## src/rtl/ram_port_arbiter.sv

```systemverilog
`default_nettype none
// ============================================================================
// Module   : ram_port_arbiter
// Brief    : Arbitrates the I/S/A/F ALU RAM channels onto one synchronous RAM
//            port, with a read-modify-write lock for the atomic channel.
//            Define RAM_ARB_RR_EN for round robin; default is I > S > A > F.
// Revision : 1.0 - initial release
// ============================================================================
module ram_port_arbiter #(
  parameter int ADDR_W       = 8,
  parameter int DATA_W       = 32,
  parameter int LOCK_TIMEOUT = 16
) (
  input  logic              iCLK,
  input  logic              iRST,
  input  logic              iRAM_CE_I,
  input  logic              iRAM_CE_S,
  input  logic              iRAM_CE_A,
  input  logic              iRAM_CE_F,
  input  logic              iRAM_RD_I,
  input  logic              iRAM_RD_S,
  input  logic              iRAM_RD_A,
  input  logic              iRAM_RD_F,
  input  logic              iRAM_WR_I,
  input  logic              iRAM_WR_S,
  input  logic              iRAM_WR_A,
  input  logic              iRAM_WR_F,
  input  logic [ADDR_W-1:0] iRAM_ADDR_I,
  input  logic [ADDR_W-1:0] iRAM_ADDR_S,
  input  logic [ADDR_W-1:0] iRAM_ADDR_A,
  input  logic [ADDR_W-1:0] iRAM_ADDR_F,
  input  logic [DATA_W-1:0] iRAM_DATA_WR_I,
  input  logic [DATA_W-1:0] iRAM_DATA_WR_S,
  input  logic [DATA_W-1:0] iRAM_DATA_WR_A,
  input  logic [DATA_W-1:0] iRAM_DATA_WR_F,
  input  logic              iLOCK_A,
  output logic [DATA_W-1:0] oRAM_DATA_RD_I,
  output logic [DATA_W-1:0] oRAM_DATA_RD_S,
  output logic [DATA_W-1:0] oRAM_DATA_RD_A,
  output logic [DATA_W-1:0] oRAM_DATA_RD_F,
  output logic              oACK_I,
  output logic              oACK_S,
  output logic              oACK_A,
  output logic              oACK_F,
  output logic              oRAM_CE,
  output logic              oRAM_RD,
  output logic              oRAM_WR,
  output logic [ADDR_W-1:0] oRAM_ADDR,
  output logic [DATA_W-1:0] oRAM_DATA,
  input  logic [DATA_W-1:0] iRAM_DATA,
  output logic [1:0]        oGNT,
  output logic              oBUSY,
  output logic              oLOCK_ERR
);

  localparam int CNT_W = (LOCK_TIMEOUT < 2) ? 1 : $clog2(LOCK_TIMEOUT);

  typedef enum logic [1:0] {
    S_IDLE   = 2'd0,
    S_ISSUE  = 2'd1,
    S_DONE   = 2'd2,
    S_LOCKED = 2'd3
  } state_t;

  state_t            r_state;
  state_t            w_state_nxt;
  logic [1:0]        r_gnt;
  logic              r_rd;
  logic              r_wr;
  logic [ADDR_W-1:0] r_addr;
  logic [DATA_W-1:0] r_wdata;
  logic [DATA_W-1:0] r_rd_data [4];
  logic [CNT_W-1:0]  r_cnt;
  logic              r_lock_err;

  logic [3:0]        w_req;
  logic [3:0]        w_rd;
  logic [3:0]        w_wr;
  logic [ADDR_W-1:0] w_addr [4];
  logic [DATA_W-1:0] w_wdata [4];
  logic [1:0]        w_pick;
  logic              w_grant;
  logic [1:0]        w_grant_idx;
  logic              w_cnt_clr;
  logic              w_cnt_inc;
  logic              w_lock_to;
  logic              w_issue;
  logic              w_done;
  logic [3:0]        w_ack;
  logic [DATA_W-1:0] w_rd_out [4];

  assign w_rd  = {iRAM_RD_F, iRAM_RD_A, iRAM_RD_S, iRAM_RD_I};
  assign w_wr  = {iRAM_WR_F, iRAM_WR_A, iRAM_WR_S, iRAM_WR_I};
  assign w_req = {iRAM_CE_F, iRAM_CE_A, iRAM_CE_S, iRAM_CE_I} & (w_rd | w_wr);

  assign w_addr[0]  = iRAM_ADDR_I;
  assign w_addr[1]  = iRAM_ADDR_S;
  assign w_addr[2]  = iRAM_ADDR_A;
  assign w_addr[3]  = iRAM_ADDR_F;
  assign w_wdata[0] = iRAM_DATA_WR_I;
  assign w_wdata[1] = iRAM_DATA_WR_S;
  assign w_wdata[2] = iRAM_DATA_WR_A;
  assign w_wdata[3] = iRAM_DATA_WR_F;

`ifdef RAM_ARB_RR_EN
  logic [1:0] r_last;
  logic [1:0] w_idx;
  logic       w_found;

  // Scan starts just after the last grant; k=4 wraps back to r_last itself.
  always_comb begin
    w_pick  = r_last;
    w_found = 1'b0;
    w_idx   = r_last;
    for (int k = 1; k <= 4; k++) begin
      w_idx = r_last + 2'(k);
      if (!w_found && w_req[w_idx]) begin
        w_pick  = w_idx;
        w_found = 1'b1;
      end
    end
  end

  always_ff @(posedge iCLK or negedge iRST) begin
    if (!iRST) begin
      r_last <= 2'd3;
    end else if (w_grant) begin
      r_last <= w_grant_idx;
    end
  end
`else
  always_comb begin
    w_pick = 2'd3;
    if (w_req[2]) w_pick = 2'd2;
    if (w_req[1]) w_pick = 2'd1;
    if (w_req[0]) w_pick = 2'd0;
  end
`endif

  always_comb begin
    w_state_nxt = r_state;
    w_grant     = 1'b0;
    w_grant_idx = r_gnt;
    w_cnt_clr   = 1'b0;
    w_cnt_inc   = 1'b0;
    w_lock_to   = 1'b0;
    case (r_state)
      S_IDLE: begin
        if (|w_req) begin
          w_grant     = 1'b1;
          w_grant_idx = w_pick;
          w_state_nxt = S_ISSUE;
        end
      end
      S_ISSUE: w_state_nxt = S_DONE;
      S_DONE: begin
        if ((r_gnt == 2'd2) && iLOCK_A) begin
          w_state_nxt = S_LOCKED;
          w_cnt_clr   = 1'b1;
        end else begin
          w_state_nxt = S_IDLE;
        end
      end
      S_LOCKED: begin
        if (w_req[2]) begin
          w_grant     = 1'b1;
          w_grant_idx = 2'd2;
          w_cnt_clr   = 1'b1;
          w_state_nxt = S_ISSUE;
        end else if (!iLOCK_A) begin
          w_state_nxt = S_IDLE;
        end else if (r_cnt == CNT_W'(LOCK_TIMEOUT - 1)) begin
          w_lock_to   = 1'b1;
          w_state_nxt = S_IDLE;
        end else begin
          w_cnt_inc = 1'b1;
        end
      end
      default: w_state_nxt = S_IDLE;
    endcase
  end

  always_ff @(posedge iCLK or negedge iRST) begin
    if (!iRST) begin
      r_state    <= S_IDLE;
      r_gnt      <= 2'd0;
      r_rd       <= 1'b0;
      r_wr       <= 1'b0;
      r_addr     <= '0;
      r_wdata    <= '0;
      r_cnt      <= '0;
      r_lock_err <= 1'b0;
      for (int k = 0; k < 4; k++) r_rd_data[k] <= '0;
    end else begin
      r_state <= w_state_nxt;
      // RD with WR executes as a write, and reads drive zero write data.
      if (w_grant) begin
        r_gnt   <= w_grant_idx;
        r_addr  <= w_addr[w_grant_idx];
        r_wr    <= w_wr[w_grant_idx];
        r_rd    <= w_rd[w_grant_idx] & ~w_wr[w_grant_idx];
        r_wdata <= w_wr[w_grant_idx] ? w_wdata[w_grant_idx] : '0;
      end
      if (w_done && r_rd) r_rd_data[r_gnt] <= iRAM_DATA;
      if (w_cnt_clr) begin
        r_cnt <= '0;
      end else if (w_cnt_inc) begin
        r_cnt <= r_cnt + CNT_W'(1);
      end
      if (w_lock_to) r_lock_err <= 1'b1;
    end
  end

  assign w_issue   = (r_state == S_ISSUE);
  assign w_done    = (r_state == S_DONE);
  assign w_ack     = w_done ? (4'b0001 << r_gnt) : 4'b0000;

  assign oRAM_CE   = w_issue;
  assign oRAM_RD   = w_issue & r_rd;
  assign oRAM_WR   = w_issue & r_wr;
  assign oRAM_ADDR = r_addr;
  assign oRAM_DATA = r_wdata;
  assign oGNT      = r_gnt;
  assign oBUSY     = (r_state != S_IDLE);
  assign oLOCK_ERR = r_lock_err;

  assign oACK_I    = w_ack[0];
  assign oACK_S    = w_ack[1];
  assign oACK_A    = w_ack[2];
  assign oACK_F    = w_ack[3];

  // RAM data arrives in DONE; forward it alongside the ack, then hold it.
  generate
    for (genvar g = 0; g < 4; g++) begin : g_rd_out
      assign w_rd_out[g] = (w_ack[g] && r_rd) ? iRAM_DATA : r_rd_data[g];
    end
  endgenerate

  assign oRAM_DATA_RD_I = w_rd_out[0];
  assign oRAM_DATA_RD_S = w_rd_out[1];
  assign oRAM_DATA_RD_A = w_rd_out[2];
  assign oRAM_DATA_RD_F = w_rd_out[3];

endmodule
`default_nettype wire

```

## config.mk

```make
export PLATFORM = asap7
export DESIGN_NAME = ram_port_arbiter
export DESIGN_NICKNAME = d
export VERILOG_FILES = /design/src/rtl/ram_port_arbiter.sv
export SDC_FILE = /design/constraint.sdc
export NUM_CORES = 1
export LEC_CHECK = 0
export ABC_AREA = 1
export BUFFER_PORTS_ARGS = -buffer_cell BUFx2_ASAP7_75t_R
export CORE_MARGIN = 2
export CORE_UTILIZATION = 30
export CORNER = WC
export CTS_BUF_LIST = BUFx8_ASAP7_75t_R BUFx16f_ASAP7_75t_R
export DETAILED_ROUTE_END_ITERATION = 12
export PLACE_DENSITY = 0.64
export SLEW_MARGIN = 20
export SYNTH_ARGS = -nofsm -noshare
export SYNTH_HDL_FRONTEND = slang
export SYNTH_SLANG_ARGS = --single-unit
```

## constraint.sdc

```tcl
# times in ps, capacitances in fF
create_clock -name iCLK -period 1560 [get_ports iCLK]
set_clock_uncertainty 15 [all_clocks]
set_input_delay 78 -clock iCLK [delete_from_list [all_inputs] [get_ports iCLK]]
set_output_delay 78 -clock iCLK [all_outputs]
set_load 2 [all_outputs]
```

# Yosys cells after proc, flatten, opt, wreduce, memory -nomap -nowiden
# Index checks and enable logic that the tools add are counted.
[word_totals] latchBits=0 regBits=179 mem_bits_ro=0 memories=0 ram_bits=0 word_cells=91
[op_classes] addsub=1 n_mux=46 n_div=0 n_reduce_logical=12 n_bitwise=8 n_eq_ne=7 n_mul=0 n_lt_le_gt_ge=4 shifts=1
[op_table] operator="$mux W32" n=8
[op_table] operator="$bwmux W128" n=1
[op_table] operator="$bmux W32 S2" n=1
[op_table] operator="$demux W32 S2" n=1
[op_table] operator="$mux W2" n=9
[op_table] operator="$bmux W8 S2" n=1
[op_table] operator="$mux W8" n=2
[op_table] operator="$mux W1" n=14
[op_table] operator="$mux W4" n=3
[op_table] operator="$pmux W2 S4" n=1
[op_table] operator="$logic_and A1 B1 Y1" n=7
[op_table] operator="$eq A2 B2 Y1 const B" n=3
[op_table] operator="$ge A3 B3 Y1 const B" n=2
[op_table] operator="$not A2 Y3" n=2
[op_table] operator="$add A4 B1 Y4 const B" n=1
[op_table] operator="$and A4 B4 Y4" n=1
[op_table] operator="$bmux W1 S2" n=2
[op_table] operator="$eq A4 B4 Y1 const B" n=1
[op_table] operator="$ne A4 B4 Y1 const B" n=1
[op_table] operator="$or A4 B4 Y4" n=1
[op_table] operator="$pmux W1 S2" n=2
[op_table] operator="$pmux W2 S2" n=1
[op_table] operator="$reduce_bool A2 Y1" n=2
[op_table] operator="$reduce_or A4 Y1" n=1
[op_table] operator="9 further kinds" n=11

# Depth between registers and ports, before layout
# Gate-level depths: netlist of the first run.
[depth] word_depth=12 ltp_mapped=12 ltp_nobuf=10

# Worst setup path before layout of the first run
# Ideal clock, no wire load.
[synth_timing] path_type="register to register" from="register r_state[1]" to="register r_wdata[1], in the netlist oRAM_DATA[1]" t_arrival_ps=501.2 setup_time_ps=38.7 required_time_ps=1506.3 path_slack_ps=1005.0 path_stages_with_launch=13 path_cell_list="DFFASRHQNx1 NAND2x2 AOI21x1 BUFx3 OAI21x1 BUFx3 INVx4 NOR2x2 BUFx3 NAND2x1 AOI21x1 NOR2x1 OAI21x1"
[synth_between] elab_chain_cells=7 elab_cells_between_ends=11
[synth_rtl] item="start, declared" line="65" source="state_t r_state;"
[synth_rtl] item="start signal, assigned" line="195" source="r_state <= w_state_nxt;"
[synth_rtl] item="$eq A2 B2 Y1 or $logic_not A2 Y1 (tied branches)" line="147" source="case (r_state)"
[synth_rtl] item="$pmux W2 S2" line="147"
[synth_rtl] item="$not A2 Y3 (implied by the code)" line="202" source="r_wdata <= w_wr[w_grant_idx] ? w_wdata[w_grant_idx] : '0;"
[synth_rtl] item="$bmux W32 S2" line="202"
[synth_rtl] item="$mux W32 (implied by the code) (2 in a row)" line="202"
[synth_rtl] item="$mux W32" line="202"
[synth_rtl] item="end signal, assigned" line="202"
[synth_rtl] item="end, declared" line="71" source="logic [DATA_W-1:0] r_wdata;"
# Parallel ways exist; a longest one is shown, timed or not. The select of a mux whose other input is x is not followed.
# A chain may end at the register's enable or synchronous reset.

# Worst setup path in the final report of the first run
[layout_timing] from="register r_state[1]" to="register r_addr[2], in the netlist oRAM_ADDR[2]"
[layout_between] elab_chain_cells=6 elab_cells_between_ends=8
[layout_rtl] item="$eq A2 B2 Y1 or $logic_not A2 Y1 (tied branches)" line="147"
[layout_rtl] item="$pmux W2 S2" line="147"
[layout_rtl] item="$not A2 Y3 (implied by the code)" line="199" source="r_addr <= w_addr[w_grant_idx];"
[layout_rtl] item="$bmux W8 S2" line="199"
[layout_rtl] item="$mux W8 (implied by the code) (2 in a row)" line="199"
[layout_rtl] item="end signal, assigned" line="199"
[layout_rtl] item="end, declared" line="70" source="logic [ADDR_W-1:0] r_addr;"
# Parallel ways exist; a longest one is shown, timed or not. The select of a mux whose other input is x is not followed.

==> out/qor.csv, run 1 <==
metric;value;unit
cts_hold_buf;53;
worst_ep_arrival_time;859;ps
clockBufferDepth;2;
antenna_cells;0;
crit_start;r_state[1];
yosysSeqAreaShare;0.473;
ctsResizeCount;0;
setup_viol;0;
final_area;195;sq um
min_path_type;in -> reg;
endpoint;oRAM_ADDR[2];
hpwl;3.53;mm
cts_root_buffer;BUFx8;
std_cell_rows;80;
grt_pass1_vias;10200;
synth.distinct_cells;26;
grt_pass1_wl;6.55;mm
post-route-drc-count;0;
leakage;1800;nW
routed_via_density;6.62;
setup.worst_path.start_class;register;
vdd_ir_drop_max;1960;uV
crit_slowest_cell;BUFx2;
synth_top_cell_area_share;0.473;
grt-ovfl-total;0;
maxCapViolCount;0;
drive_above_1_share;0.405;
netlist_area;143;sq um
die_h;25.9;um
hold_violations;0;
crit_type;reg -> reg;
worstReg2RegStart;r_state[1];
final_cells;1748;
pin_count;386;
drtIter0Drc;174;
rsz0062_at_grt;no;
slew_headroom;0.252;
place_congestion;0.579;
placed_cell_area;181;sq um
routedWlPerCell;2.57;um
finalCriticalPeriod;795;ps
final_util;0.414;
io_buffers;385;
synth_warnings;1;
worst_pin_slew;240;ps
finalCritPeriodShare;0.510;
dr.pass1.iters;4;
drv_slew;0;
r2r_cells;10;
synth_area_leaders;DFFASRHQNx1 (47%), NAND2x1 (17%), OA21x2 (9.6%);
timing.reg2reg.setup_slack;765;ps
vias;11600;
path_clk_slew;23;ps
netlist_instances;980;
cts.htree.levels;4;
drt-total-wl;4.50;mm
syn_area_per_cell;0.146;sq um
initial_core_util;0.305;
power.density;3840;mW/mm^2
final_nets;1782;
yosys.area.top_type;DFFASRHQNx1;
required;1625;ps
clk_latency;117;ps
max_freq;1260;MHz
cts_inserted_buffers;17;
ys_ff_latch;179;
grt_use_total;0.0788;
dpl.cell_count;1658;
cts_tree;built;
cts.sinks;179;
coreArea;470;sq um
r2r_end;oRAM_ADDR[2];
area_growth_syn_to_layout;35.7;%
cp_max_fo;25;
grt_max_degree;66;
ant_nets;0;
cp-end-kind;register;
finalSetupTns;0;ps
die-area;669;sq um
worstPathCellList;NAND2x2, AOI21x1, OAI21x1, INVx4, NOR2x2, BUFx2, NAND2x1, AO21x1, BUFx2, AOI21x1;
die_x;25.9;um
cts_setup_buffers;0;
crit_path_max_incr_delay;132;ps
outcome;completed;
## through the flow
step	hold WS, ps	power, mW	setup WS (ps)
2_1_floorplan	34.8	0.514	1005
3_3_place_gp	69.6	0.626	789
3_5_place_dp	70.9	0.631	782
4_1_cts	3.75	0.751	776
5_1_grt	3.78	0.780	737
6_report	8.85	0.747	765
## layer usage
metal | up-vias | routed length [um] | part of all wire | track usage
M7 | - | 0 | 0 | 0
M5 | 0 | 213 | 0.047 | 0.0266
M1 | 4165 | - | - | -
M6 | 0 | 0 | 0 | 0
M3 | 916 | 1810 | 0.40 | 0.129
M2 | 6339 | 1670 | 0.37 | 0.178
M4 | 144 | 807 | 0.18 | 0.0610
## where the power goes
group | switching [mW] | total [mW] | internal [mW] | leakage, nW
clock network | 0.0511 | 0.114 | 0.0630 | 147
registers | 0.0210 | 0.202 | 0.181 | 428
logic | 0.247 | 0.430 | 0.182 | 1230
total | 0.319 | 0.747 | 0.426 | 1800
## flip-flops by register name (all words and copies together), names as in the netlist
name       cells
r_cnt          4
r_rd_data    128
oLOCK_ERR      1
r_wr           1
oRAM_ADDR      8
r_rd           1
oGNT           2
oRAM_DATA     32
r_state        2
## cell usage after synthesis (all sizes together)
cell,number
NAND2,282
DFFASRHQN,179
OA21,135
AOI21,80
INV,67
BUF,62
OAI21,55
NOR2,52
NAND3,34
AND2,9
AND3,7
OR3,6
AO21,5
AOI22,2
AO221,1
AOI221,1
NOR3,1
OR2,1
TIEHI,1
## worst max-delay path, delay by kind of cell (launching register included)
kind,cells,cell delay [ps]
AND/OR/NAND/NOR,3,186
flip-flops,1,126
buffers and inverters,3,200
AO/OA/AOI/OAI,4,212
## cells in the final DEF, fill, tap and decap left out, types with 3 or more instances in the layout
cell and n:
NAND2x1 279, BUFx2 440, BUFx3 4, NAND3x1 34, NOR2x1 50, AO21x1 5
BUFx16f 18, NAND2x2 3, OA21x2 135, BUFx5 6, AND2x2 9, TIEHIx1 179
AND3x1 7, BUFx6f 4, OAI21x1 55, OR3x1 6, INVx1 66, AOI21x1 80
DFFASRHQNx1 179
## logic make-up (layout without fill, tap and decap cells)
family / count (synthesis) / in the layout / synth area share
other: 1 / 179 / 0.000305
flip-flops: 179 / 179 / 0.473
AO/OA/AOI/OAI: 279 / 279 / 0.213
AND/OR/NAND/NOR: 392 / 392 / 0.259
buffers and inverters: 129 / 559 / 0.0544
## layout make-up
class	count	area [sq um]
fillers	2272	275
inverters	67	2.99
repair buffers	460	35.4
well taps	160	4.67
tie cells	179	7.83
clock buffers	17	5.31
clock inverters	15	2.86
multi-input cells	671	67.7
flip-flops and latches	179	67.9
## worst min path at each step
stage,from,to,slack (ps),cells past startpoint
after global placement,r_wr,r_wr,70,1
after floorplan,iRST,oGNT[0],35,0
after CTS,iRAM_DATA_WR_I[10],oRAM_DATA[10],4,5
after detailed placement,r_wr,r_wr,71,1
final,iRAM_DATA_WR_I[15],oRAM_DATA[15],9,5
after global routing,iRAM_DATA_WR_I[20],oRAM_DATA[20],4,5
Note: power is estimated with default switching activity, not from simulation.
==> run 2: changes to the inputs <==
Settings changed: ABC_AREA 1 to 0, PLACE_DENSITY 0.64 to 0.65.
Clock period 1560 ps to 733 ps, I/O delays scaled along.
==> out/qor.csv, run 2 <==
metric;value;unit;change
cts.htree.levels;4;;unchanged
async_reset_ff_frac;1.00;;unchanged
antenna_cells;0;;unchanged
outcome;completed;;unchanged
hold_violations;0;;unchanged
cts_tree;built;;unchanged
synthMostInstantiatedCell;DFFASRHQNx1;;was NAND2x1
worstPathCellList;INVx1, AND2x2, AND3x1, AND2x2, BUFx6f, NOR2x1, AO21x1, BUFx2;;was NAND2x2, AOI21x1, OAI21x1, INVx4, NOR2x2, BUFx2, NAND2x1, AO21x1, BUFx2, AOI21x1
std_cell_rows;75;;was 80
crit_path_max_incr_delay;120;ps;was 132 ps
grt_use_total;0.0843;;was 0.0788
hold_slack;4.23;ps;was 8.85 ps
grt_max_degree;73;;was 66
synth_top_cell_area_share;0.529;;was 0.473
crit_slowest_cell;DFFASRHQNx1;;was BUFx2
finalCritPeriodShare;0.938;;
cp_top_family;simple AND/OR/NAND/NOR gates;;was compound AO/OA/AOI/OAI gates
die_h;24.7;um;was 25.9 um
setup.worst_path.start_class;register;;unchanged
worst_pin_slew;233;ps;was 240 ps
grt_pass1_vias;10700;;was 10,200
post-route-drc-count;0;;unchanged
dr.pass1.iters;4;;unchanged
power.density;7160;mW/mm^2;was 3840 mW/mm^2
cp-end-kind;output port;;was register
worst_path_most_repeated_cell;AND2x2;;
cp_max_fo;26;;was 25
worst_ep_arrival_time;636;ps;was 859 ps
io_buffers;385;;unchanged
path_clk_slew;21;ps;was 23 ps
area_growth_syn_to_layout;49.1;%;was 35.7%
pin_count;386;;unchanged
yosys.area.top_type;DFFASRHQNx1;;unchanged
vdd_ir_drop_max;2730;uV;was 1960 uV
rsz0062_at_grt;no;;unchanged
synthFlopType;DFFASRHQNx1;;unchanged
finalCriticalPeriod;687;ps;
largest_reg_flops;128;;unchanged
place_congestion;0.586;;was 0.579
synth_warnings;1;;unchanged
ys_ff_latch;179;;unchanged
grt-ovfl-total;0;;unchanged
initial_core_util;0.308;;was 0.305
max_freq;1450;MHz;
top_register;r_rd_data;;unchanged
ys_top_cells_by_count;DFFASRHQNx1 (179), AO21x1 (172), NOR2x1 (130);;was NAND2x1 (279), DFFASRHQNx1 (179), OA21x2 (135)
clockBufferDepth;2;;unchanged
hpwl;3.29;mm;was 3.53 mm
drt-total-wl;4.38;mm;was 4.50 mm
final_nets;1841;;was 1,782
yosysSeqAreaShare;0.529;;was 0.473
layout_common_cells;BUFx2 (639), DFFASRHQNx1 (179), TIEHIx1 (179), AO21x1 (172), NOR2x1 (130);;was BUFx2 (440), NAND2x1 (279), DFFASRHQNx1 (179), TIEHIx1 (179), OA21x2 (135)
drtIter0Drc;345;;was 174
maxCapViolCount;0;;unchanged
final_common_cell;BUFx2;;unchanged
p_total;1.37;mW;was 0.747 mW
drv_slew;0;;unchanged
routedWlPerCell;2.44;um;was 2.57 um
die_x;24.7;um;was 25.9 um
die-area;609;sq um;was 669 sq um
netlist_area;128;sq um;was 143 sq um
synth_area_leaders;DFFASRHQNx1 (53%), AO21x1 (12%), NOR2x1 (8.9%);;was DFFASRHQNx1 (47%), NAND2x1 (17%), OA21x2 (9.6%)
grt_pass1_wl;6.43;mm;was 6.55 mm
vias;11700;;was 11,600
drive_above_1_share;0.515;;was 0.405
required;681;ps;was 1625 ps
setup_viol;0;;unchanged
ant_nets;0;;unchanged
coreArea;417;sq um;was 470 sq um
finalSetupTns;0;ps;unchanged
slew_headroom;0.272;;was 0.252
cts.sinks;179;;unchanged
cts_root_buffer;BUFx8;;unchanged
leakage;1960;nW;was 1800 nW
routed_via_density;6.54;;was 6.62
min_path_type;in -> reg;;unchanged
syn_area_per_cell;0.152;sq um;was 0.146 sq um
synth.distinct_cells;29;;was 26
crit_type;reg -> out;;was reg -> reg
clk_latency;114;ps;was 117 ps
cts_inserted_buffers;17;;unchanged
final_util;0.459;;was 0.414
netlist_instances;845;;was 980
cts_setup_buffers;0;;unchanged
cp_num_buf_inv;3;;unchanged
==> run 2: routing by layer <==
layer  track usage  vias to the layer above  wire length, um
M1               -                     4274                -
M7               0                        -                0
M4          0.0770                      141              905
M5          0.0247                        0              161
M2           0.172                     6312             1480
M6               0                        0                0
M3           0.147                     1018             1830
==> run 2: worst register-to-register path, stage by stage (launching register included) <==
cell         delay (ps)
DFFASRHQNx1         120
AND2x4               59
OAI21x1              36
OAI21x1              54
INVx3                73
AND2x2               81
AO221x1              54
BUFx2                27
AO22x1               30
BUFx2                28
==> run 2: repair_timing <==
| action | in CTS | in global routing |
|---|---|---|
| hold endpoints to repair | 246 | 0 |
| endpoints found under the setup margin | 0 | 12 |
| hold buffers | 251 | 0 |
==> run 2: path summary, 6_finish.rpt <==
path                                 endpoint         startpoint  slack (ps)  cells past startpoint
max                        oRAM_DATA_RD_I[20]         r_state[1]          46                      8
min                              oRAM_DATA[3]  iRAM_DATA_WR_S[3]           4                      4
max reg2reg                      oRAM_ADDR[6]         r_state[1]         122                      9
min reg2reg                              r_rd               r_rd          71                      1
max in group asynchronous       r_rd_data[66]               iRST         590                      5
min in group asynchronous       r_rd_data[55]               iRST          18                      5
==> run 2: where the power goes <==
group	internal (mW)	total, mW	switching, mW
clock network	0.133	0.232	0.0979
registers	0.348	0.391	0.0432
logic	0.373	0.746	0.372
total	0.854	1.37	0.513
==> run 2: cells by family after synthesis <==
logic type      Yosys count  share of synthesized area
compound gates          276                      0.225
other cells               1                   0.000341
flops                   179                      0.529
xor+xnor                  1                    0.00125
buf+inv                 114                     0.0552
simple gates            274                      0.189
==> run 2: final cells by class <==
class                      instances  area [sq um]
tap                              150          4.37
clock buffer                      18          5.48
fill                            1958           226
clock inverter                    14          1.68
multi-input combinational        551          53.2
timing repair buffer             653          48.3
inverter                          53          2.35
sequential                       179          67.9
tie                              179          7.83
==> run 2: metrics by stage <==
stage          area (sq um)  setup slack, ps  cells
4_1_cts                 191             25.3   1797
5_1_grt                 191             18.7   1797
3_3_place_gp            166              156   1514
2_1_floorplan           136              228   1023
3_5_place_dp            166              152   1514
6_report                191             45.7   1797
==> run 3: changes to the inputs <==
Settings changed: CTS_BUF_LIST BUFx8_ASAP7_75t_R BUFx16f_ASAP7_75t_R to not set.
==> out/qor.csv, run 3 (synthesis results as in run 2) <==
metric;value;unit;change
outcome;completed;;unchanged
fillers;1978;;was 1,958
power_frac_seq;0.288;;was 0.286
rsz0062_at_grt;no;;unchanged
worstPathCellList;INVx1, AND2x2, AND3x1, AND2x2, BUFx6f, NOR2x1, AO21x1, BUFx2;;unchanged
dr.pass1.iters;4;;unchanged
power.density;6970;mW/mm^2;was 7160 mW/mm^2
drtIter0Drc;331;;was 345
io_buffers;385;;unchanged
intPower;0.840;mW;was 0.854 mW
hold_violations;0;;unchanged
grt_pass1_wl;6.52;mm;was 6.43 mm
crit_path_max_incr_delay;122;ps;was 120 ps
p_clk_frac;0.133;;was 0.169
grt_pass1_vias;11000;;was 10,700
worst_path_most_repeated_cell;AND2x2;;unchanged
worst_pin_slew;223;ps;was 233 ps
worst_ep_arrival_time;645;ps;was 636 ps
crit_type;reg -> out;;unchanged
hpwl;3.29;mm;unchanged
pin_count;386;;unchanged
routedWlPerCell;2.38;um;was 2.44 um
finalCriticalPeriod;696;ps;was 687 ps
cp_top_family;simple AND/OR/NAND/NOR gates;;unchanged
place_congestion;0.586;;unchanged
multi_input_comb_area;53.2;sq um;unchanged
grt-ovfl-total;0;;unchanged
cts_inserted_buffers;17;;unchanged
final_nets;1914;;was 1,841
coreArea;417;sq um;unchanged
maxCapViolCount;0;;unchanged
cp-end-kind;output port;;unchanged
finalSetupTns;0;ps;unchanged
post-route-drc-count;0;;unchanged
initial_core_util;0.308;;unchanged
grt_max_degree;73;;unchanged
setup_viol;0;;unchanged
final_area;195;sq um;was 191 sq um
die_x;24.7;um;unchanged
placed_cell_area;166;sq um;unchanged
cts_root_buffer;BUFx4;;was BUFx8
drt-total-wl;4.46;mm;was 4.38 mm
routed_via_density;6.48;;was 6.54
switching_share;0.379;;was 0.375
ant_nets;0;;unchanged
antenna_cells;0;;unchanged
die_h;24.7;um;unchanged
layout_common_cells;BUFx2 (712), DFFASRHQNx1 (179), TIEHIx1 (179), AO21x1 (172), NOR2x1 (130);;was BUFx2 (639), DFFASRHQNx1 (179), TIEHIx1 (179), AO21x1 (172), NOR2x1 (130)
comb_power_share;0.579;;was 0.545
cts_tree;built;;unchanged
cp_num_buf_inv;3;;unchanged
vias;12100;;was 11,700
die-area;609;sq um;unchanged
top_register;r_rd_data;;unchanged
cts.sinks;179;;unchanged
finalCritPeriodShare;0.950;;was 0.938
min_path_type;in -> reg;;unchanged
cp_max_fo;26;;unchanged
final_common_cell;BUFx2;;unchanged
leakage;2010;nW;was 1960 nW
std_cell_rows;75;;unchanged
setup.worst_path.start_class;register;;unchanged
largest_reg_flops;128;;unchanged
grt_use_total;0.0852;;was 0.0843
max_freq;1440;MHz;was 1450 MHz
drv_slew;0;;unchanged
area_growth_syn_to_layout;51.9;%;was 49.1%
required;681;ps;about the same
p_switching;0.515;mW;was 0.513 mW
cts_setup_buffers;0;;unchanged
clockBufferDepth;2;;unchanged
cts.htree.levels;4;;unchanged
seqCellArea;67.9;sq um;unchanged
crit_slowest_cell;DFFASRHQNx1;;unchanged
vdd_ir_drop_max;2690;uV;was 2730 uV
clk_latency;128;ps;was 114 ps
slew_headroom;0.302;;was 0.272
drive_above_1_share;0.535;;was 0.515
path_clk_slew;26;ps;was 21 ps
-- run 3: metrics by stage --
step / instances / util / total power [mW] / worst slack [ps] / hold WS [ps]
floorplan: 1023 / - / 0.875 / 228 / -6.60
global placement: 1514 / 0.397 / 1.07 / 156 / 49.7
detailed placement: 1514 / 0.397 / 1.07 / 152 / 50.6
CTS: 1857 / 0.465 / 1.36 / 7.67 / -18.7
global route: 1870 / 0.467 / 1.41 / 0.775 / 0.308
finish: 1870 / 0.467 / 1.36 / 36.7 / 10.2
-- run 3: path summary, 6_finish.rpt --
kind / from / endpoint / slack, ps / depth (start not counted)
max: r_state[1] / oRAM_DATA_RD_I[18] / 37 / 8
min: iRAM_DATA[6] / r_rd_data[38] / 10 / 5
max reg2reg: r_state[1] / oRAM_ADDR[2] / 99 / 8
min reg2reg: r_rd / r_rd / 71 / 1
max in group asynchronous: iRST / oRAM_DATA[26] / 584 / 6
min in group asynchronous: iRST / r_rd_data[88] / 29 / 6
-- run 3: per-layer routing --
layer	vias to the layer above	wire length, um	track usage
M1	4420	-	-
M4	133	910	0.0771
M3	1025	1890	0.151
M7	-	0	0
M5	2	147	0.0218
M6	0	0	0
M2	6532	1510	0.174
-- run 3: what timing repair did --
item	in CTS	in global routing
setup endpoints to repair	0	33
hold buffers	311	13
hold endpoints to repair	246	22
-- run 3: worst register-to-register path, delay by kind of cell (launching register included) --
| family | cells | stage delay [ps] |
|---|---|---|
| compound gates | 3 | 196 |
| buf+inv | 3 | 101 |
| flops | 1 | 122 |
| simple gates | 2 | 168 |
-- run 3: layout make-up --
cell class,instances,share of cell area
Multi-Input combinational cell,551,0.273
Sequential cell,179,0.349
Inverter,53,0.0121
Clock buffer,19,0.0193
Tie cell,179,0.0402
Clock inverter,13,0.00831
Tap cell,150,0.0225
Timing Repair Buffer,726,0.276
-- run 3: power groups by stage --
stage / Sequential (mW) / Clock [mW] / Combinational [mW]
finish: 0.391 / 0.181 / 0.785
global route: 0.395 / 0.192 / 0.825
CTS: 0.391 / 0.185 / 0.781
detailed placement: 0.395 / 0 / 0.677
global placement: 0.394 / 0 / 0.672
floorplan: 0.390 / 0 / 0.485
